### src/rtl/icache_ctrl_nway.sv
// icache_ctrl_nway: control FSM for an N-way set-associative read-only icache.
// Handles hit/miss sequencing, line fill, tree pseudo-LRU victim choice with
// invalid-first priority, and whole-cache flush.
// Optional build macro: ICACHE_PERF_CNT_EN enables saturating hit/fill counters;
// without it req_count/miss_count are tied to zero.
module icache_ctrl_nway #(
    parameter int unsigned WAYS   = 4,
    parameter int unsigned WAYS_W = $clog2(WAYS),
    parameter int unsigned CNT_W  = 32
) (
    input  logic              clk,
    input  logic              rst_n,
    input  logic              mem_read,
    output logic              mem_resp,
    input  logic              flush,
    input  logic [WAYS-1:0]   hit_way,
    input  logic [WAYS-1:0]   valid_out,
    output logic              pmem_read,
    input  logic              pmem_resp,
    output logic [WAYS-1:0]   write_enable,
    output logic [WAYS-1:0]   load_tag,
    output logic [WAYS-1:0]   load_valid,
    output logic [WAYS-1:0]   set_valid,
    output logic [WAYS_W-1:0] victim_way,
    output logic [CNT_W-1:0]  req_count,
    output logic [CNT_W-1:0]  miss_count
);

    localparam int unsigned NODES = WAYS - 1;

    localparam logic [1:0] S_LOOKUP = 2'd0;
    localparam logic [1:0] S_FILL   = 2'd1;
    localparam logic [1:0] S_FLUSH  = 2'd2;

    logic [1:0]        state, state_nxt;
    logic [NODES-1:0]  plru, plru_nxt;
    logic [WAYS_W-1:0] victim_nxt;
    logic              flush_pend, flush_pend_nxt;
    logic [WAYS-1:0]   victim_oh;

    // Lowest-index set bit of a vector (0 when empty).
    function automatic logic [WAYS_W-1:0] lowest_set(input logic [WAYS-1:0] v);
        logic [WAYS_W-1:0] idx;
        idx = '0;
        for (int i = int'(WAYS) - 1; i >= 0; i--) begin
            if (v[i]) idx = WAYS_W'(i);
        end
        return idx;
    endfunction

    // Point every node on the path to 'way' away from it (heap order, root = node 0).
    function automatic logic [NODES-1:0] plru_touch(input logic [NODES-1:0] bits,
                                                    input logic [WAYS_W-1:0] way);
        logic [WAYS-1:0]   tree;
        logic [WAYS_W-1:0] node;
        logic [WAYS_W-1:0] path;
        tree = {1'b0, bits};
        node = '0;
        path = way;
        for (int l = 0; l < int'(WAYS_W); l++) begin
            tree[node] = ~path[WAYS_W-1];
            node       = (node << 1) + WAYS_W'(1) + WAYS_W'(path[WAYS_W-1]);
            path       = path << 1;
        end
        return tree[NODES-1:0];
    endfunction

    // Walk the tree from the root following the node bits to the victim leaf.
    function automatic logic [WAYS_W-1:0] plru_victim(input logic [NODES-1:0] bits);
        logic [WAYS-1:0]   tree;
        logic [WAYS_W-1:0] node;
        logic [WAYS_W-1:0] way;
        logic              dir;
        tree = {1'b0, bits};
        node = '0;
        way  = '0;
        for (int l = 0; l < int'(WAYS_W); l++) begin
            dir  = tree[node];
            way  = (way << 1) | WAYS_W'(dir);
            node = (node << 1) + WAYS_W'(1) + WAYS_W'(dir);
        end
        return way;
    endfunction

    assign victim_oh = WAYS'(1) << victim_way;

    // Next-state, PLRU update and array control outputs.
    always_comb begin
        state_nxt      = state;
        plru_nxt       = plru;
        victim_nxt     = victim_way;
        flush_pend_nxt = flush_pend;
        mem_resp       = 1'b0;
        pmem_read      = 1'b0;
        write_enable   = '0;
        load_tag       = '0;
        load_valid     = '0;
        set_valid      = '0;
        case (state)
            S_LOOKUP: begin
                if (flush) begin
                    state_nxt = S_FLUSH;
                end else if (mem_read) begin
                    if (|hit_way) begin
                        // Gated by rst_n so the response stays low while in reset.
                        mem_resp = rst_n;
                        plru_nxt = plru_touch(plru, lowest_set(hit_way));
                    end else begin
                        state_nxt  = S_FILL;
                        victim_nxt = (&valid_out) ? plru_victim(plru)
                                                  : lowest_set(~valid_out);
                    end
                end
            end
            S_FILL: begin
                pmem_read    = 1'b1;
                write_enable = victim_oh;
                if (flush) flush_pend_nxt = 1'b1;
                if (pmem_resp) begin
                    load_tag   = victim_oh;
                    load_valid = victim_oh;
                    set_valid  = victim_oh;
                    plru_nxt   = plru_touch(plru, victim_way);
                    state_nxt  = (flush_pend || flush) ? S_FLUSH : S_LOOKUP;
                end
            end
            S_FLUSH: begin
                load_valid     = '1;
                plru_nxt       = '0;
                flush_pend_nxt = 1'b0;
                state_nxt      = S_LOOKUP;
            end
            default: state_nxt = S_LOOKUP;
        endcase
    end

    // State, PLRU tree, victim and pending-flush registers.
    always_ff @(posedge clk or negedge rst_n) begin
        if (!rst_n) begin
            state      <= S_LOOKUP;
            plru       <= '0;
            victim_way <= '0;
            flush_pend <= 1'b0;
        end else begin
            state      <= state_nxt;
            plru       <= plru_nxt;
            victim_way <= victim_nxt;
            flush_pend <= flush_pend_nxt;
        end
    end

`ifdef ICACHE_PERF_CNT_EN
    // Saturating hit and completed-fill counters.
    always_ff @(posedge clk or negedge rst_n) begin
        if (!rst_n) begin
            req_count  <= '0;
            miss_count <= '0;
        end else begin
            if (mem_resp && (req_count != '1)) req_count <= req_count + CNT_W'(1);
            if ((state == S_FILL) && pmem_resp && (miss_count != '1))
                miss_count <= miss_count + CNT_W'(1);
        end
    end
`else
    assign req_count  = '0;
    assign miss_count = '0;
`endif

endmodule

### config.mk
export PLATFORM = asap7
export DESIGN_NAME = icache_ctrl_nway
export DESIGN_NICKNAME = d
export VERILOG_FILES = /design/src/rtl/icache_ctrl_nway.sv
export SDC_FILE = /design/constraint.sdc
export NUM_CORES = 1
export LEC_CHECK = 0
export BUFFER_PORTS_ARGS = -buffer_cell BUFx2_ASAP7_75t_R
export CAP_MARGIN = 20
export CORE_MARGIN = 1
export CORE_UTILIZATION = 42
export CORNER = TC
export CTS_BUF_LIST = BUFx4_ASAP7_75t_R
export DETAILED_ROUTE_END_ITERATION = 12
export PLACE_DENSITY = 0.83
export SLEW_MARGIN = 10
export SYNTH_ARGS = -nofsm -noshare
export SYNTH_HDL_FRONTEND = slang
export SYNTH_SLANG_ARGS = --single-unit
### constraint.sdc
# times in ps, capacitances in fF
create_clock -name clk -period 250 [get_ports clk]
set_input_delay 25 -clock clk [delete_from_list [all_inputs] [get_ports clk]]
set_output_delay 25 -clock clk [all_outputs]
set_load 1 [all_outputs]
==> flow_summary_export.csv, run 1 <==
group,metric,value,unit
global_route,grt_pass1_wl,522,um
worst_setup_path,endpoint_kind,"output port",
global_route,grt_max_degree,9,
worst_setup_path,crit_chain,"AND2x2 -> AND2x4 -> AO21x1 -> BUFx3",
clock_tree,cts_inserted_buffers,3,
power_and_ir_drop,ir_drop,1.98,mV
power_and_ir_drop,power.share.switching,35.6,%
logic_synthesis,yosysUniqueCellTypes,29,
timing,drv_slew,0,
worst_setup_path,arrival,227,ps
worst_setup_path,slowest_delay,82,ps
drt,drc,0,
power_and_ir_drop,p_per_area,7250,nW/um2
min_path,whs_path_depth,3,
power_and_ir_drop,finalPower,141,uW
cells_and_area,area_delta_synth_final,27.4,%
floorplan,core,35.6,um2
run_status,violations,"setup timing",
clock_tree,cts_sinks,8,
drt,drt-total-wl,331,um
clock_tree,htreeDepth,1,
floorplan,io_pins,97,
clock_tree,clkTransAtPathRegs,13,ps
global_route,grt_overflow,0,
worst_setup_path,crit_type,"reg2out",
min_path,holdCritPathClass,"in2reg",
logic_synthesis,syn_area,15.3,um2
drt,drtIter0Drc,9,
power_and_ir_drop,p_switching,50.2,uW
worst_setup_path,required,225,ps
power_and_ir_drop,power_frac_seq,30.1,%
power_and_ir_drop,p_clk_share,23.9,%
logic_synthesis,syn_avg_cell_area,0.0986,um2
min_path,whs_endpoint,"state[0]$_DFFE_PN0P_",
placed_design,hpwl,278,um
floorplan,start_util,42.9,%
worst_setup_path,regToRegEndpoint,"plru[2]$_DFFE_PN0P_",
logic_synthesis,ys_ff_latch,8,
clock_tree,clockRootBuffer,"BUFx4",
worst_setup_path,r2r_cells,7,
logic_synthesis,yosys.area.top_type,"BUFx2",
drt,postRouteAntennaNets,0,
cells_and_area,final_cell_area,19.5,um2
drt,viasPerCell,4.69,
timing,setup_ws,-2.38,ps
global_route,grt_usage,6.18,%
timing,max_freq,3960,MHz
clock_tree,clk_path_buf_depth,2,
worst_setup_path,crit_buf_inv,1,
placed_design,place_area,17.0,um2
run_status,status,"finished with violations",
cells_and_area,diodes,0,
power_and_ir_drop,p_int,90.9,uW
timing,hold_viol,0,
drt,drt_first_pass_iters,2,
worst_setup_path,r2r_start,"state[0]$_DFFE_PN0P_",
timing,worst_pin_slew,63.8,ps
job,cap_violations,0,
logic_synthesis,synthTopCellsByArea,"BUFx2 33%, DFFASRHQNx1 20%, AND3x1 5.2%",
logic_synthesis,synth_cells,155,
drt,detail_route.wl_per_cell,1.31,um
min_path,min_from,"flush",
logic_synthesis,yosys_warnings,1,
floorplan,num_rows,22,
cells_and_area,final_nets,223,
floorplan,dieArea,64.5,um2
timing,rsz0062_at_grt,"yes",
cells_and_area,drive_gt1_share,39.9,%
worst_setup_path,crit_family,"flip-flops",
timing,setup_viol,3,
worst_setup_path,rrSetupSlack,2,ps
timing,min_period,252,ps
timing,relSlewSlack,80.1,%
global_route,grt_pass1_vias,1256,
placed_design,place_congestion,0.481,
logic_synthesis,synth_top_area_share,32.9,%
timing,finalClockSkew,1.16,ps
floorplan,die_h,8.03,um
timing,finalCritPeriodShare,101,%
power_and_ir_drop,p_comb_share,46.0,%
logic_synthesis,seq_area_frac_synth,19.8,%
clock_tree,cts_tree,"built",
worst_setup_path,crit_slowest_cell,"DFFASRHQNx1",
worst_setup_path,start_kind,"flip-flop",
floorplan,die_w,8.03,um
power_and_ir_drop,power.leakage,15.7,nW
worst_setup_path,cp_max_fo,7,
placed_design,port_buffers,32,
drt,vias,1183,
clock_tree,clk_latency,46,ps
==> kinds of logic after synthesis <==
logic type                after synthesis  synth area share (%)
AOI/OAI and AO/OA                      25                  18.3
xor gates and xnor gates                2                  2.10
buffers and inverters                  83                  38.5
DFF                                     8                  19.8
other                                   2                 0.573
and+or+nand+nor                        35                  20.6
==> metal layers <==
layer | GRT usage [%] | wire (um) | up-vias
M1 | - | - | 468
M2 | 12.2 | 110 | 553
M3 | 11.5 | 147 | 116
M4 | 3.27 | 44 | 46
M5 | 3.50 | 28 | 0
M6 | 0 | 0 | 0
M7 | 0 | 0 | -
==> cell usage after synthesis <==
master	number
INVx2	2
AO21x1	8
OA22x2	2
BUFx3	1
AO22x1	1
OR4x2	1
AND2x2	4
BUFx4f	1
OR4x1	2
XNOR2x2	1
NAND2x1	7
INVx1	9
NOR2x1	5
OAI22x1	1
AO21x2	1
TIEHIx1	1
AOI21x1	3
XOR2x2	1
TIELOx1	1
OA21x2	6
OA211x2	2
AO31x2	1
BUFx2	69
AND3x1	9
BUFx6f	1
OR2x2	2
OR3x1	3
DFFASRHQNx1	8
AND4x1	2
==> placed cells by master, fill, tap and decap left out <==
master,count
TIELOx1,64
BUFx2,28
BUFx3,21
INVx1,8
AO21x1,8
DFFASRHQNx1,8
TIEHIx1,8
AND3x1,6
NAND2x1,6
OA21x2,6
NOR2x1,5
INVx2,3
AND2x2,3
OR3x1,3
AND3x4,3
AOI21x1,3
BUFx4,3
AND4x1,2
OR4x1,2
OR2x2,2
OA211x2,2
OA22x2,2
BUFx6f,2
AND2x4,1
NAND2x2,1
AO31x2,1
XOR2x2,1
AO21x2,1
XNOR2x2,1
OR4x2,1
AO22x1,1
OAI22x1,1
BUFx12f,1
==> how the worst max path moves through the flow <==
stage                               from                         to  slack [ps]  cells past startpoint
4_1_cts             state[1]$_DFFE_PN0P_              load_valid[1]          -3                      5
2_1_floorplan       state[1]$_DFFE_PN0P_  victim_way[0]$_DFFE_PN0P_          40                      5
3_3_place_gp        state[1]$_DFFE_PN0P_              load_valid[1]          20                      4
6_report       victim_way[0]$_DFFE_PN0P_              load_valid[0]          -2                      4
3_5_place_dp        state[1]$_DFFE_PN0P_              load_valid[1]          18                      4
5_1_grt        victim_way[0]$_DFFE_PN0P_              load_valid[0]          -9                      4
==> worst reg2reg max path: cells and delay by family (launching register included) <==
family          cells  stage delay (ps)
buf+inv             3               67
flops               1               65
compound gates      2               40
xor+xnor            1               35
simple gates        1               25
==> metrics by stage <==
stage	setup TNS, ps	hold WS, ps	util (%)	setup slack (ps)	instances
finish	-3.40	8.53	54.7	-2.38	252
global route	-38.6	10.0	54.7	-8.52	252
CTS	-6.00	8.11	51.6	-3.17	247
detailed placement	0	26.5	47.7	17.8	233
global placement	0	26.3	47.7	20.1	233
floorplan	0	3.84	-	40.0	225
==> cell type report <==
type,count,area [um2]
well taps,44,1.28
tie cells,72,3.15
repair buffers,52,4.43
fillers,220,16.1
multi-input cells,62,6.74
inverters,11,0.525
clock buffers,3,0.306
flip-flops and latches,8,3.03
==> repair_timing <==
action | in CTS | in global routing
hold buffers | 2 | 0
setup buffers | 9 | 5
pin swaps | 2 | 8
endpoints found under the setup margin | 14 | 9
resized for setup | 3 | 11
hold endpoints to repair | 8 | 0
==> power groups by stage <==
stage,Sequential (mW),Combinational [mW],Clock [mW]
2_1_floorplan,0.0407,0.0581,0
3_3_place_gp,0.0441,0.0498,0
3_5_place_dp,0.0443,0.0502,0
4_1_cts,0.0422,0.0593,0.0342
5_1_grt,0.0431,0.0691,0.0353
6_report,0.0425,0.0649,0.0337
==> state kept, by name (all words and copies together) (netlist names) <==
register and flops:
plru 3, state 2, victim_way 2, flush_pend 1
Note: power is estimated with default switching activity, not from simulation.
==> inputs of run 2 (changes only) <==
GPL_TIMING_DRIVEN = 0   (was not set)
==> run 2 against run 1 <==
  * The run still ends with setup timing unresolved
  * Largest cell class is now buffers
  * Clock power increased by 3%
  * Largest power group unchanged
  * Clock skew up 0.31 ps
  * Sequential share of layout area is 2.7 points lower
  * Non-clock buffer count grew 59
  * Combinational power is 18% higher
==> flow_summary_export.csv, run 2 (synthesis gave the netlist of run 1 again) <==
group,metric,value,unit
run_status,status,"finished with violations",
run_status,violations,"setup timing",
drt,detail_route.wl_per_cell,1.14,um
worst_setup_path,cpMostUsedCell,"AND3x4",
floorplan,io_pins,97,
worst_setup_path,crit_buf_inv,2,
clock_tree,clk_path_buf_depth,2,
timing,setup_viol,9,
timing,relSlewSlack,81.8,%
floorplan,die_w,8.03,um
global_route,grt_overflow,0,
timing,rsz0062_at_grt,"yes",
power_and_ir_drop,p_int,98.7,uW
clock_tree,cts_tree,"built",
power_and_ir_drop,p_clk_share,22.9,%
placed_design,hpwl,308,um
cells_and_area,diodes,0,
placed_design,dp.cells,301,
clock_tree,htreeDepth,1,
worst_setup_path,slowest_delay,65,ps
global_route,grt_max_degree,11,
drt,drt_first_pass_iters,2,
job,cap_violations,0,
drt,postRouteAntennaNets,0,
worst_setup_path,crit_chain,"BUFx6f -> AND3x4 -> AND3x4 -> AO21x1 -> BUFx3",
worst_setup_path,required,225,ps
cells_and_area,top_register,"plru",
drt,drtIter0Drc,18,
placed_design,port_buffers,32,
cells_and_area,largest_register_ffs,3,
timing,finalCritPeriodShare,103,%
timing,min_period,258,ps
floorplan,dieArea,64.5,um2
cells_and_area,top_regs,"plru: 3 flops, state: 2 flops, victim_way: 2 flops",
timing,finalClockSkew,1.47,ps
timing,worst_pin_slew,58.3,ps
worst_setup_path,cp_max_fo,4,
power_and_ir_drop,ir_drop,2.03,mV
cells_and_area,layout_common_cells,"96 x BUFx2, 64 x TIELOx1, 10 x BUFx3",
worst_setup_path,endpoint_kind,"output port",
worst_setup_path,crit_type,"reg2out",
clock_tree,cts_inserted_buffers,3,
cells_and_area,area_delta_synth_final,53.9,%
power_and_ir_drop,p_comb_share,50.4,%
cells_and_area,drive_gt1_share,52.8,%
worst_setup_path,r2r_cells,6,
clock_tree,clk_latency,46,ps
clock_tree,cts_sinks,8,
worst_setup_path,start_kind,"flip-flop",
placed_design,place_congestion,0.484,
floorplan,num_rows,22,
power_and_ir_drop,power_frac_seq,26.7,%
timing,holdWs,8.71,ps
timing,max_freq,3880,MHz
cells_and_area,final_common_cell,"BUFx2",
clock_tree,clkTransAtPathRegs,14,ps
timing,drv_slew,0,
worst_setup_path,cp.depth,5,
drt,vias,1368,
placed_design,dp_slack,23.6,ps
global_route,grt_usage,6.66,%
drt,drt-total-wl,353,um
cells_and_area,final_nets,282,
floorplan,start_util,42.9,%
min_path,holdCritPathClass,"in2reg",
worst_setup_path,crit_family,"flip-flops",
cells_and_area,stdcell_count,311,
clock_tree,clockRootBuffer,"BUFx4",
drt,drc,0,
cells_and_area,nFillCells,217,
min_path,whs_path_depth,3,
timing,setup_ws,-7.87,ps
power_and_ir_drop,p_per_area,6460,nW/um2
power_and_ir_drop,p_switching,53.3,uW
timing,hold_viol,0,
floorplan,core,35.6,um2
global_route,grt_pass1_vias,1308,
worst_setup_path,crit_slowest_cell,"DFFASRHQNx1",
floorplan,die_h,8.03,um
global_route,grt_pass1_wl,554,um
power_and_ir_drop,power.share.switching,35.1,%
drt,viasPerCell,4.40,
worst_setup_path,arrival,233,ps
power_and_ir_drop,power.leakage,23.2,nW
run 2: cell type report:
class                   instances  area, um2  area share [%]
flip-flops and latches          8       3.03            12.9
plain buffers                  72       5.54            23.6
repair buffers                 39       3.03            12.9
clock buffers                   3      0.306            1.30
well taps                      44       1.28            5.46
inverters                      11      0.554            2.36
multi-input cells              62       6.62            28.1
tie cells                      72       3.15            13.4
run 2: layer usage:
| metal | GRT usage, % | vias up | wire length [um] |
|---|---|---|---|
| M7 | 0 | - | 0 |
| M5 | 4.89 | 0 | 35 |
| M4 | 4.15 | 47 | 60 |
| M1 | - | 586 | - |
| M2 | 11.7 | 609 | 110 |
| M3 | 12.3 | 126 | 146 |
| M6 | 0 | 0 | 0 |
run 2: worst reg2reg max path: cells and delay by family (launching register included):
kind,cells,stage delay (ps)
xor gates and xnor gates,1,36
buffers and inverters,2,47
DFF,1,60
AOI/OAI and AO/OA,2,41
and+or+nand+nor,1,25
run 2: power by group through the flow:
stage | Combinational [mW] | Sequential [mW] | Clock, mW
after global placement | 0.0698 | 0.0411 | 0
final | 0.0766 | 0.0406 | 0.0348
after CTS | 0.0753 | 0.0407 | 0.0347
after detailed placement | 0.0703 | 0.0412 | 0
after global routing | 0.0809 | 0.0411 | 0.0360
after floorplan | 0.0581 | 0.0407 | 0
run 2: stage by stage:
step	cell area [um2]	utilization [%]	power, mW	TNS [ps]
floorplan	18.3	-	0.0988	0
global route	23.5	66.1	0.158	-96.4
global placement	22.0	61.7	0.111	0
finish	23.5	66.1	0.152	-39.6
CTS	23.4	65.7	0.151	-36.7
detailed placement	22.0	61.7	0.111	0
run 2: final timing paths:
check,from,to,slack (ps)
max,state[1]$_DFFE_PN0P_,load_valid[2],-8
min reg2reg,flush_pend$_DFFE_PN0P_,flush_pend$_DFFE_PN0P_,62
min in group asynchronous,rst_n,state[0]$_DFFE_PN0P_,10
max reg2reg,state[0]$_DFFE_PN0P_,plru[2]$_DFFE_PN0P_,26
min,flush,state[0]$_DFFE_PN0P_,9
max in group asynchronous,rst_n,plru[1]$_DFFE_PN0P_,226
run 2: timing repair:
action / in CTS / in global routing
pin swaps: 2 / 0
endpoints found under the setup margin: 14 / 11
hold buffers: 2 / 0
hold endpoints to repair: 8 / 0
resized for setup: 15 / 2
setup buffers: 5 / 0
==> inputs of run 3 (changes only) <==
BUFFER_PORTS_ARGS = -buffer_cell BUFx4_ASAP7_75t_R   (was -buffer_cell BUFx2_ASAP7_75t_R)
CORE_MARGIN = not set   (was 1)
CTS_CLUSTER_DIAMETER = 15   (was not set)
==> run 3 against run 2 <==
  * The flow still finishes with violations (setup timing)
  * Power is 2.1% higher
  * Maximum frequency is 2.0% lower
  * Design area is 4.0% higher
  * Flip-flop and latch count stayed put
  * Global-route usage is 0.33 points higher
==> flow_summary_export.csv, run 3 (synthesis gave the netlist of run 1 again) <==
group,metric,value,unit
worst_setup_path,slowest_delay,67,ps
worst_setup_path,endpoint_kind,"output port",
clock_tree,clkTransAtPathRegs,13,ps
timing,finalClockSkew,1.31,ps
floorplan,io_pins,97,
drt,drt_first_pass_iters,2,
placed_design,port_buffers,32,
global_route,grt_pass1_wl,580,um
clock_tree,cts_tree,"built",
clock_tree,clk_latency,46,ps
clock_tree,clockRootBuffer,"BUFx4",
global_route,grt_usage,6.99,%
power_and_ir_drop,power.leakage,25.4,nW
drt,drtIter0Drc,14,
job,cap_violations,0,
floorplan,die_h,8.03,um
cells_and_area,diodes,0,
clock_tree,clk_path_buf_depth,2,
cells_and_area,largest_register_ffs,3,
worst_setup_path,crit_type,"reg2out",
timing,min_period,263,ps
placed_design,hpwl,310,um
drt,postRouteAntennaNets,0,
floorplan,dieArea,64.5,um2
drt,drc,0,
min_path,holdCritPathClass,"in2reg",
timing,max_freq,3800,MHz
timing,rsz0062_at_grt,"yes",
placed_design,place_area,22.9,um2
worst_setup_path,start_kind,"flip-flop",
power_and_ir_drop,finalPower,155,uW
run_status,status,"finished with violations",
floorplan,core,35.6,um2
drt,drt-total-wl,358,um
worst_setup_path,crit_family,"flip-flops",
timing,setup_tns,-104,ps
power_and_ir_drop,p_per_area,6350,nW/um2
worst_setup_path,crit_buf_inv,2,
cells_and_area,area_delta_synth_final,60.0,%
timing,setup_viol,11,
cells_and_area,top_register,"plru",
timing,relSlewSlack,82.5,%
global_route,grt_max_degree,11,
drt,vias,1392,
timing,drv_slew,0,
timing,finalCritPeriodShare,105,%
clock_tree,cts_sinks,8,
worst_setup_path,cp_max_fo,4,
global_route,grt_pass1_vias,1385,
power_and_ir_drop,ir_drop,1.88,mV
cells_and_area,utilization,68.7,%
placed_design,place_congestion,0.477,
clock_tree,htreeDepth,1,
timing,setup_ws,-13.1,ps
timing,holdWs,11.8,ps
drt,detail_route.wl_per_cell,1.15,um
cells_and_area,stdcell_count,311,
timing,worst_pin_slew,55.9,ps
placed_design,dp_slack,17.7,ps
cells_and_area,layout_common_cells,"69 x BUFx2, 64 x TIELOx1, 30 x BUFx4",
worst_setup_path,crit_slowest_cell,"DFFASRHQNx1",
placed_design,dp.cells,301,
floorplan,start_util,42.9,%
clock_tree,cts_inserted_buffers,3,
worst_setup_path,required,225,ps
cells_and_area,drive_gt1_share,52.8,%
floorplan,num_rows,22,
run_status,violations,"setup timing",
timing,hold_viol,0,
worst_setup_path,arrival,238,ps
drt,viasPerCell,4.48,
worst_setup_path,cpMostUsedCell,"AND3x4",
cells_and_area,final_cell_area,24.5,um2
worst_setup_path,crit_chain,"BUFx6f -> AND3x4 -> AND3x4 -> AO21x1 -> BUFx4f",
floorplan,die_w,8.03,um
cells_and_area,final_common_cell,"BUFx2",
global_route,grt_overflow,0,
cells_and_area,final_nets,282,
cells_and_area,top_regs,"plru: 3 flops, state: 2 flops, victim_way: 2 flops",
==> run 3: cell count changes in the layout (fill, tap and decap cells not counted) <==
cell,previous run,this run
BUFx4f,1,6
BUFx2,96,69
BUFx4,3,30
BUFx3,10,5
==> run 3: final timing paths <==
kind	end	slack, ps	startpoint	depth (start not counted)
setup / recovery	load_valid[2]	-13	state[1]$_DFFE_PN0P_	5
hold / removal	state[0]$_DFFE_PN0P_	12	flush	3
setup reg to reg	plru[1]$_DFFE_PN0P_	22	state[1]$_DFFE_PN0P_	6
hold reg to reg	flush_pend$_DFFE_PN0P_	61	flush_pend$_DFFE_PN0P_	1
max in group asynchronous	plru[0]$_DFFE_PN0P_	222	rst_n	3
min in group asynchronous	flush_pend$_DFFE_PN0P_	15	rst_n	3
==> run 3: area by class of cell <==
cell class,instances,area (um2)
inverters,11,0.554
tie cells,72,3.15
fillers,212,11.2
flip-flops and latches,8,3.03
multi-input cells,62,6.62
plain buffers,72,5.53
repair buffers,39,3.98
clock buffers,3,0.306
well taps,44,1.28
==> run 3: repair_timing <==
item,4_1_cts,5_1_grt
setup endpoints to repair,14,13
setup buffers,5,0
pin swaps,2,1
gates resized for setup,17,1
hold buffers,2,0
cloned,0,0
hold endpoints to repair,8,0
==> run 3: worst min-delay path: stages <==
cell     delay, ps
BUFx4           21
OR3x1           16
AOI21x1          9
==> run 3: per-layer routing <==
layer	vias up	GRT usage, %	wire, um
M6	0	0	0
M7	-	0	0
M2	638	12.7	115
M4	46	4.28	52
M3	122	13.2	156
M1	586	-	-
M5	0	4.36	34
==> run 3: where the power goes <==
| part | switching, mW | total, mW | internal (mW) | leakage, nW |
|---|---|---|---|---|
| sequential | 0.00446 | 0.0406 | 0.0361 | 1.35 |
| clock | 0.0127 | 0.0342 | 0.0215 | 0.358 |
| combinational | 0.0358 | 0.0804 | 0.0446 | 23.7 |
